<file path="config.mk">
export PLATFORM = ihp-sg13g2
export DESIGN_NAME = mem_ctrl
export DESIGN_NICKNAME = d
export VERILOG_FILES = /design/src/rtl/mem_ctrl_pkg.sv /design/src/rtl/mem_ctrl_rdbuf.sv /design/src/rtl/mem_ctrl.sv
export SDC_FILE = /design/constraint.sdc
export NUM_CORES = 1
export LEC_CHECK = 0
export BUFFER_PORTS_ARGS = -buffer_cell sg13g2_buf_2
export CAP_MARGIN = 20
export CORE_ASPECT_RATIO = 1.1
export CORE_MARGIN = 30
export CORE_UTILIZATION = 35
export CTS_BUF_LIST = sg13g2_buf_8 sg13g2_buf_16
export CTS_CLUSTER_SIZE = 4
export DETAILED_ROUTE_END_ITERATION = 12
export PLACE_DENSITY = 0.63
export SLEW_MARGIN = 40
export SYNTH_ARGS = -nofsm -noshare
export SYNTH_HDL_FRONTEND = slang
export SYNTH_HIERARCHICAL = 1
export SYNTH_SLANG_ARGS = --single-unit
</file>
<file path="constraint.sdc">
create_clock -name clk -period 1.3 [get_ports clk]
set_input_delay 0.26 -clock clk [delete_from_list [all_inputs] [get_ports clk]]
set_output_delay 0.26 -clock clk [all_outputs]
set_load 0.02 [all_outputs]
</file>
<file path="src/rtl/mem_ctrl_pkg.sv">
// rtl/mem_ctrl_pkg.sv - shared types and constants for the mem_ctrl memory sequencer
//
// Purpose: state enum, default widths and READ_WAIT bounds used by mem_ctrl and
//          mem_ctrl_rdbuf.
// Ports:   none (package).
package mem_ctrl_pkg;

   localparam int DEF_ADDR_W    = 16;
   localparam int DEF_DATA_W    = 16;
   localparam int DEF_READ_WAIT = 1;

   // READ_WAIT bounds; the RD counter is sized for the upper bound.
   localparam int READ_WAIT_MIN = 1;
   localparam int READ_WAIT_MAX = 15;
   localparam int RD_CNT_W      = 4;

   typedef enum logic [2:0] {
      ST_IDLE,
      ST_RD,
      ST_WSETUP,
      ST_WSTROBE,
      ST_WHOLD,
      ST_RESP
   } mem_ctrl_state_e;

   function automatic bit readWaitOk(input int rw);
      return (rw >= READ_WAIT_MIN) && (rw <= READ_WAIT_MAX);
   endfunction

endpackage

</file>
<file path="src/rtl/mem_ctrl_rdbuf.sv">
// rtl/mem_ctrl_rdbuf.sv - one-entry read buffer (valid, tag, data) for mem_ctrl
//
// Purpose: remembers the last word read from memory so a repeated load of the
//          same address can be answered without a memory cycle. Stores to the
//          tagged address update the buffered data (write-through).
// Ports:
//   clk, rstN             clock, asynchronous active-low reset (clears valid)
//   lookupAddr            address of the incoming load
//   hit, hitData          lookupAddr matches a valid tag, and the buffered word
//   fillEn/Addr/Data      load data captured from memory
//   wrEn/Addr/Data        store being strobed into memory
module mem_ctrl_rdbuf
   import mem_ctrl_pkg::*;
#(
   parameter int ADDR_W = DEF_ADDR_W,
   parameter int DATA_W = DEF_DATA_W
) (
   input  logic              clk,
   input  logic              rstN,
   input  logic [ADDR_W-1:0] lookupAddr,
   output logic              hit,
   output logic [DATA_W-1:0] hitData,
   input  logic              fillEn,
   input  logic [ADDR_W-1:0] fillAddr,
   input  logic [DATA_W-1:0] fillData,
   input  logic              wrEn,
   input  logic [ADDR_W-1:0] wrAddr,
   input  logic [DATA_W-1:0] wrData
);

   logic              bufValid;
   logic [ADDR_W-1:0] bufTag;
   logic [DATA_W-1:0] bufData;

   assign hit     = bufValid && (bufTag == lookupAddr);
   assign hitData = bufData;

   always_ff @(posedge clk or negedge rstN) begin
      if (!rstN) begin
         bufValid <= 1'b0;
         bufTag   <= '0;
         bufData  <= '0;
      end else if (fillEn) begin
         bufValid <= 1'b1;
         bufTag   <= fillAddr;
         bufData  <= fillData;
      end else if (wrEn && bufValid && (bufTag == wrAddr)) begin
         bufData  <= wrData;
      end
   end

endmodule

</file>
<file path="src/rtl/mem_ctrl.sv">
// rtl/mem_ctrl.sv - load/store sequencer in front of the 16-bit memory block
//
// Purpose: accepts one request at a time, drives memory with setup/strobe/hold
//          timing for stores and a READ_WAIT-cycle read strobe for loads, and
//          returns a response over a valid/ready handshake.
// Build option: define MEM_CTRL_RDBUF_EN to add a one-entry read buffer.
// Ports:
//   clk, rstN                        clock, asynchronous active-low reset
//   reqValid/reqReady                request handshake
//   reqWrite, reqAddr, reqWData      request type (1=store), address, store data
//   rspValid/rspReady                response handshake
//   rspWrite, rspRData               echoed type, load data (0 for stores)
//   memAddr, memRe, memWe, memWBus   memory drive side
//   memRBus                          memory read data
//   busy                             high whenever the FSM is not idle
module mem_ctrl
   import mem_ctrl_pkg::*;
#(
   parameter int ADDR_W    = DEF_ADDR_W,
   parameter int DATA_W    = DEF_DATA_W,
   parameter int READ_WAIT = DEF_READ_WAIT
) (
   input  logic              clk,
   input  logic              rstN,
   input  logic              reqValid,
   output logic              reqReady,
   input  logic              reqWrite,
   input  logic [ADDR_W-1:0] reqAddr,
   input  logic [DATA_W-1:0] reqWData,
   output logic              rspValid,
   input  logic              rspReady,
   output logic              rspWrite,
   output logic [DATA_W-1:0] rspRData,
   output logic [ADDR_W-1:0] memAddr,
   output logic              memRe,
   output logic              memWe,
   output logic [DATA_W-1:0] memWBus,
   input  logic [DATA_W-1:0] memRBus,
   output logic              busy
);

   generate
      if (!readWaitOk(READ_WAIT)) begin : gBadReadWait
         $error("mem_ctrl: READ_WAIT out of range 1..15");
      end
   endgenerate

   mem_ctrl_state_e       state, stateNext;
   logic [RD_CNT_W-1:0]   rdCnt;
   logic                  rdLast;
   logic                  bufHit;
   logic [DATA_W-1:0]     bufData;

   assign rdLast = (rdCnt == RD_CNT_W'(READ_WAIT - 1));

`ifdef MEM_CTRL_RDBUF_EN
   // memAddr/memWBus already hold the latched request, so they double as the
   // fill and write-through address/data.
   mem_ctrl_rdbuf #(
      .ADDR_W (ADDR_W),
      .DATA_W (DATA_W)
   ) uRdbuf (
      .clk        (clk),
      .rstN       (rstN),
      .lookupAddr (reqAddr),
      .hit        (bufHit),
      .hitData    (bufData),
      .fillEn     ((state == ST_RD) && rdLast),
      .fillAddr   (memAddr),
      .fillData   (memRBus),
      .wrEn       (state == ST_WSTROBE),
      .wrAddr     (memAddr),
      .wrData     (memWBus)
   );
`else
   assign bufHit  = 1'b0;
   assign bufData = '0;
`endif

   always_ff @(posedge clk or negedge rstN) begin
      if (!rstN) state <= ST_IDLE;
      else       state <= stateNext;
   end

   // Strobes are decoded straight from the state register so an asynchronous
   // reset drops them immediately.
   always_comb begin
      stateNext = state;
      reqReady  = 1'b0;
      rspValid  = 1'b0;
      memRe     = 1'b0;
      memWe     = 1'b0;
      busy      = 1'b1;
      case (state)
         ST_IDLE: begin
            reqReady = 1'b1;
            busy     = 1'b0;
            if (reqValid) begin
               if (reqWrite)    stateNext = ST_WSETUP;
               else if (bufHit) stateNext = ST_RESP;
               else             stateNext = ST_RD;
            end
         end
         ST_RD: begin
            memRe = 1'b1;
            if (rdLast) stateNext = ST_RESP;
         end
         ST_WSETUP:  stateNext = ST_WSTROBE;
         ST_WSTROBE: begin
            memWe     = 1'b1;
            stateNext = ST_WHOLD;
         end
         ST_WHOLD:   stateNext = ST_RESP;
         ST_RESP: begin
            rspValid = 1'b1;
            if (rspReady) stateNext = ST_IDLE;
         end
         default:    stateNext = ST_IDLE;
      endcase
   end

   // memAddr and memWBus act as the request latch: they are loaded only when a
   // memory cycle is about to start and otherwise keep their last value.
   always_ff @(posedge clk or negedge rstN) begin
      if (!rstN) begin
         rdCnt    <= '0;
         rspWrite <= 1'b0;
         rspRData <= '0;
         memAddr  <= '0;
         memWBus  <= '0;
      end else begin
         case (state)
            ST_IDLE: begin
               if (reqValid) begin
                  rspWrite <= reqWrite;
                  rdCnt    <= '0;
                  if (reqWrite) begin
                     memAddr <= reqAddr;
                     memWBus <= reqWData;
                  end else if (bufHit) begin
                     rspRData <= bufData;
                  end else begin
                     memAddr <= reqAddr;
                  end
               end
            end
            ST_RD: begin
               if (rdLast) rspRData <= memRBus;
               else        rdCnt    <= rdCnt + 1'b1;
            end
            ST_WHOLD: rspRData <= '0;
            default: ;
         endcase
      end
   end

endmodule

</file>
# Word-level counts from Yosys, hierarchy flattened
# Cells that the tools add are included.
# W data, S select, Z words.
dict set report op_classes {
  add_sub_neg 1
  n_eq_ne 9
  muxes 15
  n_reduce_logical 9
}
# cell n
set op_table {}
lappend op_table {{$pmux W16 S2} 1}
lappend op_table {{$pmux W3 S6} 1}
lappend op_table {{$mux W16} 1}
lappend op_table {{$mux W3} 3}
lappend op_table {{$reduce_and A3 Y1} 3}
lappend op_table {{$mux W4} 2}
lappend op_table {{$ne A2 B2 Y1 const B} 4}
lappend op_table {{$pmux W4 S2} 1}
lappend op_table {{$eq A3 B2 Y1 const B} 2}
lappend op_table {{$eq A3 B3 Y1 const B} 2}
lappend op_table {{$mux W1} 5}
lappend op_table {{$add A4 B1 Y4 const B} 1}
lappend op_table {{$logic_not A4 Y1} 1}
lappend op_table {{$reduce_and A2 Y1} 2}
lappend op_table {{$reduce_bool A2 Y1} 2}
lappend op_table {{$eq A3 B1 Y1 const B} 1}
lappend op_table {{$logic_not A3 Y1} 1}
lappend op_table {{$mux W2} 1}
dict set report word_totals {
  ff_bits 56
  input_bits 53
  out_inout_bits 54
  wordCells 40
}

# Longest topological paths before layout
# Gate-level depths: netlist (run 1).
dict set report logic_depth {
  depth_word 3
  mapped_depth 6
}

# Least setup slack after synthesis (run 1)
# Ideal clock, no wire load.
dict set report synth_path {
  path_kind {register -> register}
  from {reg state[0]}
  to {reg memWBus[10]}
  t_arrival_ps 1024
  required_time_ps 1178
  slack_ps 153
  path_stages_with_launch 7
  synth_period_minus_slack_ps 1147
  path_cell_list {dfrbpq_1 > buf_8 > nor3_2 > and3_1 > buf_8 > buf_16 > mux2_1}
}
dict set report synth_between {
  elab_chain_len 2
}
# element line
set synth_lines {}
lappend synth_lines {{start, declared} mem_ctrl.sv:48} ;# mem_ctrl_state_e state, stateNext;
lappend synth_lines {{start signal, assigned} mem_ctrl.sv:82} ;# else state <= stateNext;
lappend synth_lines {{$logic_not A3 Y1} mem_ctrl.sv:132} ;# case (state)
lappend synth_lines {{$reduce_and A3 Y1 (no line)} --}
lappend synth_lines {{end signal, assigned} mem_ctrl.sv:139} ;# memWBus <= reqWData;
lappend synth_lines {{end, declared} mem_ctrl.sv:37} ;# output logic [DATA_W-1:0] memWBus,
# Every way passes these cells.
# A chain may end at the register's enable or synchronous reset.

# Final worst setup path (run 1)
dict set report layout_path {
  from {reg state[0]}
  to {out memRe}
}
dict set report layout_between {
  elab_chain_len 2
}
# element line
set layout_lines {}
lappend layout_lines {{$eq A3 B1 Y1} mem_ctrl.sv:94} ;# case (state)
lappend layout_lines {{$mux W1} mem_ctrl.sv:94}
lappend layout_lines {{end, declared} mem_ctrl.sv:35} ;# output logic memRe,
# Every way passes these cells.

==> results of run 1 <==
[flip-flops by register name, indices dropped and copies added (netlist names)]
| name | count |
|---|---|
| memWBus | 16 |
| rspWrite | 1 |
| rspRData | 16 |
| state | 3 |
| memAddr | 16 |
| rdCnt | 4 |
[power by group through the flow]
stage	sequential, W	combinational, W	clock, W
floorplan	0.00407	0.00118	0
global placement	0.00375	0.00248	0
detailed placement	0.00376	0.00251	0
CTS	0.00374	0.00251	0.000946
global route	0.00380	0.00268	0.000987
finish	0.00373	0.00247	0.000906
[per-stage QoR]
stage	area [um^2]	hold WS (ns)	util	total power [W]	setup slack (ns)
finish	6042	0.2731	0.4485	0.007100	0.1324
CTS	6037	0.2588	0.4481	0.007200	0.04348
floorplan	4817	0.3503	-	0.005250	0.1535
detailed placement	5824	0.3089	0.4324	0.006264	0.1978
global route	6042	0.2486	0.4485	0.007468	0.04618
global placement	5824	0.3010	0.4324	0.006231	0.1906
[synth_stat cells]
cell type and count:
a21o_1 18, a21oi_1 4, a221oi_1 3, a22oi_1 1
and3_1 2, and4_1 2, buf_1 12, buf_16 1
buf_2 2, buf_4 1, buf_8 4, dfrbpq_1 56
inv_1 5, mux2_1 33, nand2_1 19, nand2b_1 2
nand3_1 17, nand4_1 16, nor2_1 4, nor2b_1 3
nor3_2 1, nor4_1 3, nor4_2 1, o21ai_1 18
or3_1 2, xnor2_1 1
[kinds of logic (layout without fill, tap and decap cells)]
logic type | count (synthesis) | count (layout) | synth area share
compound gates | 44 | 44 | 0.1002
xor+xnor | 1 | 1 | 0.003013
buf+inv | 25 | 159 | 0.05951
flops | 56 | 56 | 0.5695
mux | 33 | 33 | 0.1243
simple gates | 72 | 72 | 0.1435
[worst max-delay path, cell delays in order (launching register included)]
cell and delay, ns:
dfrbpq_1 0.23, buf_1 0.15, nand2b_2 0.10, nor2_1 0.11, buf_2 0.14
[area by class of cell]
type	instances	area, um^2
fill	813	7428
inverter	5	27.22
clock buffer	9	212.3
multi-input combinational	150	1793
sequential	56	2743
timing repair buffer	145	1266
[per-layer routing]
layer,global-route usage,vias to the layer above,part of all wire
Metal1,-,1151,-
Metal2,0.1265,972,0.56
Metal5,0,-,0
Metal3,0.07783,22,0.43
Metal4,0,0,0.0082
[final timing paths]
| path | endpoint | slack, ns | startpoint |
|---|---|---|---|
| max in group asynchronous | rspRData[0] | 0.57 | rstN |
| worst max-delay path | memRe | 0.13 | state[0] |
| min in group asynchronous | rspRData[7] | 0.33 | rstN |
| worst min register to register | rspRData[11] | 0.31 | rspRData[11] |
| worst min-delay path | memWBus[5] | 0.27 | reqWData[5] |
| worst max register to register | rspRData[6] | 0.19 | rdCnt[0] |
==> metrics.md, run 1 <==
| Metric | Value |
|---|---|
| Status | completed |
| Synth Warn # | 3 |
| Avg Inst Size Synth | 20.85 um^2 |
| Drt drc | 0 |
| Cell Count, Final, Fillers Out | 365 |
| DR vias | 2145 |
| Drt total wl | 11840 um |
| Most frequent cells in the layout | 110 x buf_2, 56 x dfrbpq_1, 33 x mux2_1, 33 x buf_1, 19 x nand2_1 |
| Metal3 wire length | 5102 um |
| Num ports | 107 |
| Tmin final | 1.168 ns |
| Share of the synthesized area in the top cell type | 0.5695 |
| Setup Viol. Count Final | 0 |
| Gate power share | 0.347 |
| Synth Cell Area | 0.004817 mm^2 |
| Clock network fraction of total power | 0.128 |
| DRT Pass-1 Iters | 4 |
| Final Hold Fails | 0 |
| Internal power | 0.005040 W |
| Min-delay worst type | input pin to flip-flop |
| Row count | 32 |
| # placed instances | 356 |
| Worst-Margin Slew | 0.2535 ns |
| Fin crit share | 0.8981 |
| Die width | 171.9 um |
| CP Launch Type | flip-flop |
| CTS clock-pin slew for the worst setup and hold paths | 0.03 ns |
| Largest net degree at the start of global routing | 9 |
| Htree depth | 3 |
| Netlist cell types | 26 |
| Commonest non-fill, non-tap cell in the layout | buf_2 |
| CTS Buffer Depth | 2 |
| Nets | 420 |
| Area growth, synth to finish | 25.42% |
| Max-fanout violation count | 0 |
| N_taps | 0 |
| Max Cap Violations | 0 |
| Overall die area | 0.03146 mm^2 |
| Seq/Total Area, Yosys | 0.5695 |
| Max VDD drop | 9.243 mV |
| Cells after Synth | 231 |
| Core Box Area | 0.01347 mm^2 |
| GRT overflow | 0 |
| Lkg Pwr | 496.1 nW |
| Mapped Nets | 284 |
| RSZ-0062 raised after global routing | no |
| Ant. Diodes | 0 |
| TNS Setup | 0 ns |
| RePlAce Congestion | 0.5340 |
| Share of cells above drive strength 1 | 0.3397 |
| Max-slew headroom | 0.8989 |
| Top cells by area, synth | dfrbpq_1 57%, mux2_1 12%, a21o_1 4.7%, nand4_1 3.6%, o21ai_1 3.4% |
| Port bufs | 106 |
| Switching Share | 0.2901 |
| Resize count post-CTS | 0 |
| Root Buffer | buf_8 |
| Worst skew pair latency | 0.17 ns |
| Routed Antenna Nets | 0 |
| Pwr dens | 1175 mW/mm^2 |
| Post-DP HPWL | 9726 um |
| Sequential power share | 0.525 |
| Setup Crit Path Kind | flip-flop to output pin |
| Depth of the most critical reg-to-reg path | 5 |
| Cts bufs inserted | 9 |
| Vias in the first global route | 2247 |
| Die Y | 183.0 um |
| Slew Limit Fails | 0 |
| DR iter-0 viols | 141 |
| Final Skew | 0.001540 ns |
| CTS tree | done |
| Metal4 routed WL | 97 um |
| #FFs+latches synth | 56 |
| Initial antenna violation count | 0 |
| Wire per inst | 32.43 um |
| Metal2 wire length | 6637 um |
| Vias per cell | 5.877 |
| Fmax | 856.5 MHz |
| Global Route Usage Sum | 0.04990 |
| Setup Buffers After CTS | 0 |
| CP arrival | 0.91 ns |
| Cell taking the most area after synthesis | dfrbpq_1 |
| Clock Sinks | 56 |
| Initial core utilization | 0.3576 |
| WP data required | 1.04 ns |
| Switching Power | 0.002060 W |
| First-pass GRT wire length | 16780 um |
| Hold buffers post-CTS | 0 |
| Hold-critical path depth | 2 |
| Crit end category | output pin |
| Crit-path max FO | 6 |
Note: power is estimated with default switching activity, not from simulation.
==> inputs of run 2 (changes only) <==
--- a/config.mk
+++ b/config.mk
@@ -5,15 +5,17 @@
 export SDC_FILE = /design/constraint.sdc
 export NUM_CORES = 1
 export LEC_CHECK = 0
+export ABC_AREA = 1
 export BUFFER_PORTS_ARGS = -buffer_cell sg13g2_buf_2
 export CAP_MARGIN = 20
 export CORE_ASPECT_RATIO = 1.1
 export CORE_MARGIN = 30
 export CORE_UTILIZATION = 35
 export CTS_BUF_LIST = sg13g2_buf_8 sg13g2_buf_16
+export CTS_CLUSTER_DIAMETER = 40
 export CTS_CLUSTER_SIZE = 4
 export DETAILED_ROUTE_END_ITERATION = 12
-export PLACE_DENSITY = 0.63
+export PLACE_DENSITY = 0.64
 export SLEW_MARGIN = 40
 export SYNTH_ARGS = -nofsm -noshare
 export SYNTH_HDL_FRONTEND = slang
==> metrics.md, run 2 <==
| Metric | Value |
|---|---|
| Pre-CTS setup slack | 0.1325 ns (-0.06530 ns) |
| Vias per cell | 5.122 (-13%) |
| Ant. Diodes | 0 (unchanged) |
| Share of the synthesized area in the top cell type | 0.6297 (+0.06024) |
| RR Startpoint | state[1] |
| DR vias | 1890 (-12%) |
| Setup Crit Path Kind | flip-flop to flip-flop |
| Drt total wl | 10320 um (-13%) |
| Num ports | 107 (unchanged) |
| Post-synth top cells | 56 x dfrbpq_1, 43 x inv_1, 39 x o21ai_1 |
| Worst-Margin Slew | 0.2190 ns (-0.03446 ns) |
| Clock Sinks | 56 (unchanged) |
| Hold buffers post-CTS | 0 (unchanged) |
| Top cells by area, synth | dfrbpq_1 63%, o21ai_1 8.1%, mux2_1 6.7%, nand2_1 5.8%, inv_1 5.4% |
| Worst setup path start | state[1] |
| Crit path capture | memWBus[0] |
| Routed Antenna Nets | 0 (unchanged) |
| Final Hold Fails | 0 (unchanged) |
| CTS Buffer Depth | 2 (unchanged) |
| Cells after Synth | 233 (+0.87%) |
| Vias in the first global route | 2059 (-8.4%) |
| Most frequent cells in the layout | 111 x buf_2, 56 x dfrbpq_1, 43 x inv_1 |
| CTS tree | done |
| Mapped Nets | 286 (+0.70%) |
| Max Cap Violations | 0 (unchanged) |
| Setup Viol. Count Final | 0 (unchanged) |
| Overall die area | 0.02945 mm^2 (-6.4%) |
| Max-slew headroom | 0.9127 (+0.01375) |
| Cts bufs inserted | 9 (unchanged) |
| Largest net degree at the start of global routing | 9 (unchanged) |
| Crit end category | flip-flop |
| N_taps | 0 (unchanged) |
| CP arrival | 1.16 ns (+0.25 ns) |
| Drt drc | 0 (unchanged) |
| Global Route Usage Sum | 0.04778 (-0.002118) |
| Final Skew | 0.003483 ns (+0.001943 ns) |
| RSZ-0062 raised after global routing | no |
| Pwr dens | 1190 mW/mm^2 (+1.2%) |
| Port bufs | 106 (unchanged) |
| Reg2Reg Setup Slack | 0.18 ns (about the same) |
| Fmax | 890.6 MHz (+4.0%) |
| DR iter-0 viols | 75 (-47%) |
| Min-delay worst type | input pin to flip-flop |
| Metal4 routed WL | 0 um (-100%) |
| Die Y | 177.0 um (-3.3%) |
| Switching Power | 0.001929 W (-6.3%) |
| First-pass GRT wire length | 15060 um (-10%) |
| Crit-path max FO | 8 (+2) |
| Depth of the most critical reg-to-reg path | 6 (+1) |
| Switching Share | 0.2872 (-0.002874) |
| Worst skew pair latency | 0.17 ns (about the same) |
| Gate power share | 0.327 (-0.020) |
| Status | completed |
| CTS clock-pin slew for the worst setup and hold paths | 0.03 ns (about the same) |
| Synth Flop Type | dfrbpq_1 |
| RePlAce Congestion | 0.5669 (+6.2%) |
| Cell taking the most area after synthesis | dfrbpq_1 |
| Row count | 30 (-6.3%) |
| Htree depth | 3 (unchanged) |
| Max-fanout violation count | 0 (unchanged) |
| Core Box Area | 0.01203 mm^2 (-11%) |
| DRT Pass-1 Iters | 4 (unchanged) |
| #FFs+latches synth | 56 (unchanged) |
| Filler cells | 730 (-10%) |
| Fin crit share | 0.8637 (-0.03440) |
| Clock network fraction of total power | 0.132 (+0.004) |
| Metal2 wire length | 5488 um (-17%) |
| Tmin final | 1.123 ns (-0.04472 ns) |
| Initial antenna violation count | 0 (unchanged) |
| Area growth, synth to finish | 29.61% |
| WP data required | 1.34 ns (+0.30 ns) |
| Most frequent cell after synthesis | dfrbpq_1 |
| Root Buffer | buf_8 |
| CP Launch Type | flip-flop |
| Avg Inst Size Synth | 18.70 um^2 (-10%) |
| Wire per inst | 27.95 um (-14%) |
| GRT overflow | 0 (unchanged) |
| Seq/Total Area, Yosys | 0.6297 (+0.06024) |
| Netlist cell types | 21 (-19%) |
| Post-DP HPWL | 8740 um (-10%) |
| Initial core utilization | 0.3621 (+0.004518) |
| Sequential power share | 0.541 (+0.016) |
| Top flop regs | memAddr x16, memWBus x16, rspRData x16 |
| Share of cells above drive strength 1 | 0.3767 (+0.03697) |
| TNS Setup | 0 ns (unchanged) |
| Max VDD drop | 12.02 mV (+30%) |
| Internal power | 0.004788 W (-5.0%) |
| Synth Cell Area | 0.004356 mm^2 (-9.6%) |
| Worst setup margin | 0.1772 ns (+0.04472 ns) |
| Commonest non-fill, non-tap cell in the layout | buf_2 |
| Metal3 wire length | 4827 um (-5.4%) |
| Die width | 166.4 um (-3.2%) |
| Final Util | 0.4694 (+0.02084) |
| Lkg Pwr | 430.8 nW (-13%) |
| Slew Limit Fails | 0 (unchanged) |
| Synth Warn # | 3 (unchanged) |
| Worst R2R End | memWBus[0] |
| Nets | 424 (+0.95%) |
| Hold Slack | 0.2561 ns (-0.01702 ns) |
run 2: final cells by class:
type	count	area (um^2)	area share
sequential	56	2743	0.4859
multi-input combinational	126	1265	0.2240
timing repair buffer	134	1181	0.2092
inverter	44	244.9	0.04338
clock buffer	9	212.3	0.03760
run 2: layer usage:
layer   share of wire  vias to the layer above  global-route usage
Metal5              0                        -                   0
Metal4              0                        0                   0
Metal3           0.47                        0             0.07927
Metal2           0.53                      836              0.1162
Metal1              -                     1054                   -
run 2: worst min-delay path by stage:
stage	depth (start not counted)	startpoint	end	slack, ns
floorplan	1	rdCnt[0]	rdCnt[0]	0.30
global placement	2	memWBus[6]	memWBus[6]	0.28
detailed placement	2	rspRData[1]	rspRData[1]	0.28
CTS	3	memRBus[12]	rspRData[12]	0.25
global route	3	reqWData[5]	memWBus[5]	0.24
finish	3	memRBus[12]	rspRData[12]	0.26
run 2: per-stage QoR:
step / total power (W) / cells / area, um^2
after CTS: 0.006799 / 365 / 5617
after global placement: 0.005849 / 356 / 5405
final: 0.006717 / 369 / 5646
after floorplan: 0.004933 / 233 / 4356
after global routing: 0.007089 / 369 / 5646
after detailed placement: 0.005889 / 356 / 5405
run 2: power groups by stage:
stage / Sequential (W) / Clock [W] / Combinational, W
6_report: 0.00363 / 0.000890 / 0.00220
2_1_floorplan: 0.00399 / 0 / 0.000940
5_1_grt: 0.00370 / 0.000973 / 0.00242
3_5_place_dp: 0.00366 / 0 / 0.00223
4_1_cts: 0.00365 / 0.000916 / 0.00223
3_3_place_gp: 0.00364 / 0 / 0.00221
run 2: kinds of logic after synthesis:
kind of cell / share of synthesized area
AO/OA/AOI/OAI: 0.08122
XOR/XNOR: 0.003332
buffers and inverters: 0.07997
flip-flops: 0.6297
multiplexers: 0.06664
AND/OR/NAND/NOR: 0.1391
run 2: critical path: stages, from the launching register on:
cell and delay [ns]:
dfrbpq_1 0.23, nor2_1 0.12, nand2_2 0.08, nor2_2 0.13
nand2_2 0.15, buf_1 0.17, o21ai_1 0.11
run 2: repair_timing:
item                                    in CTS  in global routing
gates resized for setup                      0                  0
hold endpoints to repair                     0                  0
endpoints found under the setup margin       0                  1
setup buffers                                0                  4
==> inputs of run 3 (changes only) <==
--- a/config.mk
+++ b/config.mk
@@ -10,12 +10,13 @@
 export CAP_MARGIN = 20
 export CORE_ASPECT_RATIO = 1.1
 export CORE_MARGIN = 30
-export CORE_UTILIZATION = 35
+export CORE_UTILIZATION = 49
 export CTS_BUF_LIST = sg13g2_buf_8 sg13g2_buf_16
 export CTS_CLUSTER_DIAMETER = 40
 export CTS_CLUSTER_SIZE = 4
 export DETAILED_ROUTE_END_ITERATION = 12
-export PLACE_DENSITY = 0.64
+export MAX_ROUTING_LAYER = Metal4
+export PLACE_DENSITY = 0.85
 export SLEW_MARGIN = 40
 export SYNTH_ARGS = -nofsm -noshare
 export SYNTH_HDL_FRONTEND = slang
==> constraint.sdc (replaced) <==
create_clock -name clk -period 1.3 [get_ports clk]
set_input_delay 0.26 -clock clk [delete_from_list [all_inputs] [get_ports clk]]
set_output_delay 0.26 -clock clk [all_outputs]
set_load 0.005 [all_outputs]
==> metrics.md, run 3 (synthesis results as in run 2) <==
| Metric | Value |
|---|---|
| Worst-Margin Slew | 0.2156 ns (-0.003367 ns) |
| Commonest non-fill, non-tap cell in the layout | buf_2 |
| Status | completed |
| Setup Crit Path Kind | flip-flop to flip-flop |
| Min-delay worst type | input pin to flip-flop |
| CTS tree | done |
| Buffer and inverter count on the worst path | 1 (unchanged) |
| Slew Limit Fails | 0 (unchanged) |
| Worst R2R End | memWBus[14] |
| CTS Buffer Depth | 2 (unchanged) |
| Largest net degree at the start of global routing | 9 (unchanged) |
| Clock Sinks | 56 (unchanged) |
| Switching Power | 0.001531 W (-21%) |
| Tmin final | 1.168 ns (+0.04484 ns) |
| Crit-path max FO | 8 (unchanged) |
| DR vias | 1865 (-1.3%) |
| Most used cell, CP | nand2_2 |
| Gate power share | 0.278 (-0.049) |
| Cell Count, Final, Fillers Out | 362 (-1.9%) |
| First-pass GRT wire length | 14740 um (-2.2%) |
| Hold Slack | 0.2580 ns (+0.001853 ns) |
| Final Util | 0.6377 (+0.1683) |
| Row count | 26 (-13%) |
| Max incr delay on CP | 0.23 ns (about the same) |
| Nets | 417 (-1.7%) |
| Initial core utilization | 0.4965 (+0.1343) |
| # placed instances | 353 (-0.84%) |
| Overall die area | 0.02382 mm^2 (-19%) |
| GRT overflow | 0 (unchanged) |
| DRT Pass-1 Iters | 4 (unchanged) |
| Worst skew pair latency | 0.17 ns (about the same) |
| Htree depth | 3 (unchanged) |
| Clock network fraction of total power | 0.142 (+0.010) |
| Pwr dens | 1121 mW/mm^2 (-5.8%) |
| Pwr Total | 0.006273 W (-6.6%) |
| Most frequent cells in the layout | 111 x buf_2, 56 x dfrbpq_1, 43 x inv_1 |
| CP Depth | 6 (unchanged) |
| Initial antenna violation count | 0 (unchanged) |
| Max-slew headroom | 0.9140 (+0.001343) |
| Top flop regs | memAddr x16, memWBus x16, rspRData x16 |
| Crit-path cells | nor2_1, nand2_2, nor2_2, nand2_2, buf_1, o21ai_1 |
| Drt total wl | 10040 um (-2.7%) |
| Depth of the most critical reg-to-reg path | 6 (unchanged) |
| Port bufs | 106 (unchanged) |
| Num ports | 107 (unchanged) |
| Share of cells above drive strength 1 | 0.3840 (+0.007284) |
| Worst Hold End | memWBus[0] |
| RR Startpoint | state[1] |
| Sequential power share | 0.579 (+0.038) |
| Slowest CP cell | dfrbpq_1 |
| N_taps | 0 (unchanged) |
| Area growth, synth to finish | 28.45% |
| Final Hold Fails | 0 (unchanged) |
| Lkg Pwr | 238.6 nW (-45%) |
| Internal power | 0.004742 W (-0.95%) |
| Ant. Diodes | 0 (unchanged) |
| Resize count post-CTS | 0 (unchanged) |
| Vias per cell | 5.152 (+0.59%) |
| Root Buffer | buf_8 |
| CP arrival | 1.21 ns (+0.05 ns) |
| Hold-critical path depth | 3 (unchanged) |
| Global Route Usage Sum | 0.07982 (+0.03204) |
| Drt drc | 0 (unchanged) |
| Routed Antenna Nets | 0 (unchanged) |
| Hold Path Origin | reqWData[0] |
| RePlAce Congestion | 0.7135 (+26%) |
| Hold buffers post-CTS | 0 (unchanged) |
| TNS Setup | 0 ns (unchanged) |
| Switching Share | 0.2440 (-0.04319) |
| Max Cap Violations | 0 (unchanged) |
| Post-DP HPWL | 8587 um (-1.7%) |
| WP data required | 1.34 ns (about the same) |
| Setup Buffers After CTS | 0 (unchanged) |
| Core Box Area | 0.008774 mm^2 (-27%) |
| Cts bufs inserted | 9 (unchanged) |
| Wire per inst | 27.72 um (-0.83%) |
| Die width | 149.9 um (-9.9%) |
| CP Launch Type | flip-flop |
| Max-fanout violation count | 0 (unchanged) |
| DR iter-0 viols | 60 (-20%) |
| CTS clock-pin slew for the worst setup and hold paths | 0.03 ns (about the same) |
| Final Skew | 0.003647 ns (+0.0001645 ns) |
| Fmax | 856.4 MHz (-3.8%) |
| Fin crit share | 0.8982 (+0.03449) |
| Max VDD drop | 10.26 mV (-15%) |
| Setup Viol. Count Final | 0 (unchanged) |
| Die Y | 158.9 um (-10%) |
| Reg2Reg Setup Slack | 0.13 ns (-0.04 ns) |
| Crit end category | flip-flop |
| RSZ-0062 raised after global routing | no |
| Vias in the first global route | 2043 (-0.78%) |
| Worst setup path start | state[1] |
| Delay-heaviest family, CP | simple AND/OR/NAND/NOR gates |
==> run 3: routing by layer <==
layer | global-route usage | vias to the layer above | wire [um] | share of wire
Metal5 | - | - | 0 | 0
Metal4 | 0 | 0 | 65 | 0.0065
Metal2 | 0.1329 | 811 | 5066 | 0.50
Metal3 | 0.1014 | 16 | 4903 | 0.49
Metal1 | - | 1038 | - | -
==> run 3: through the flow <==
step | setup slack [ns] | instance area [um^2]
final | 0.1323 | 5596
after CTS | 0.1275 | 5596
after floorplan | 0.3140 | 4356
after detailed placement | 0.1289 | 5383
after global placement | 0.1835 | 5383
after global routing | 0.01667 | 5596
==> run 3: tightest hold or removal path: stages <==
cell and delay (ns):
buf_2 0.06, inv_1 0.03, o21ai_1 0.05
==> run 3: layout make-up <==
class                   instances  area (um^2)
fillers                       436         3179
repair buffers                127         1130
flip-flops and latches         56         2743
inverters                      44        244.9
multi-input cells             126         1265
clock buffers                   9        212.3
==> run 3: power groups by stage <==
stage | Sequential [W] | Clock, W | Combinational (W)
final | 0.00363 | 0.000892 | 0.00175
after global routing | 0.00370 | 0.000969 | 0.00195
after detailed placement | 0.00365 | 0 | 0.00179
after global placement | 0.00364 | 0 | 0.00174
after CTS | 0.00364 | 0.000911 | 0.00179
after floorplan | 0.00362 | 0 | 0.000903
==> run 3: worst max path at each step <==
| stage | slack, ns | end |
|---|---|---|
| finish | 0.13 | memWBus[14] |
| global route | 0.02 | memWBus[11] |
| CTS | 0.13 | memWBus[14] |
| detailed placement | 0.13 | memWBus[9] |
| global placement | 0.18 | rspRData[12] |
| floorplan | 0.31 | memAddr[10] |
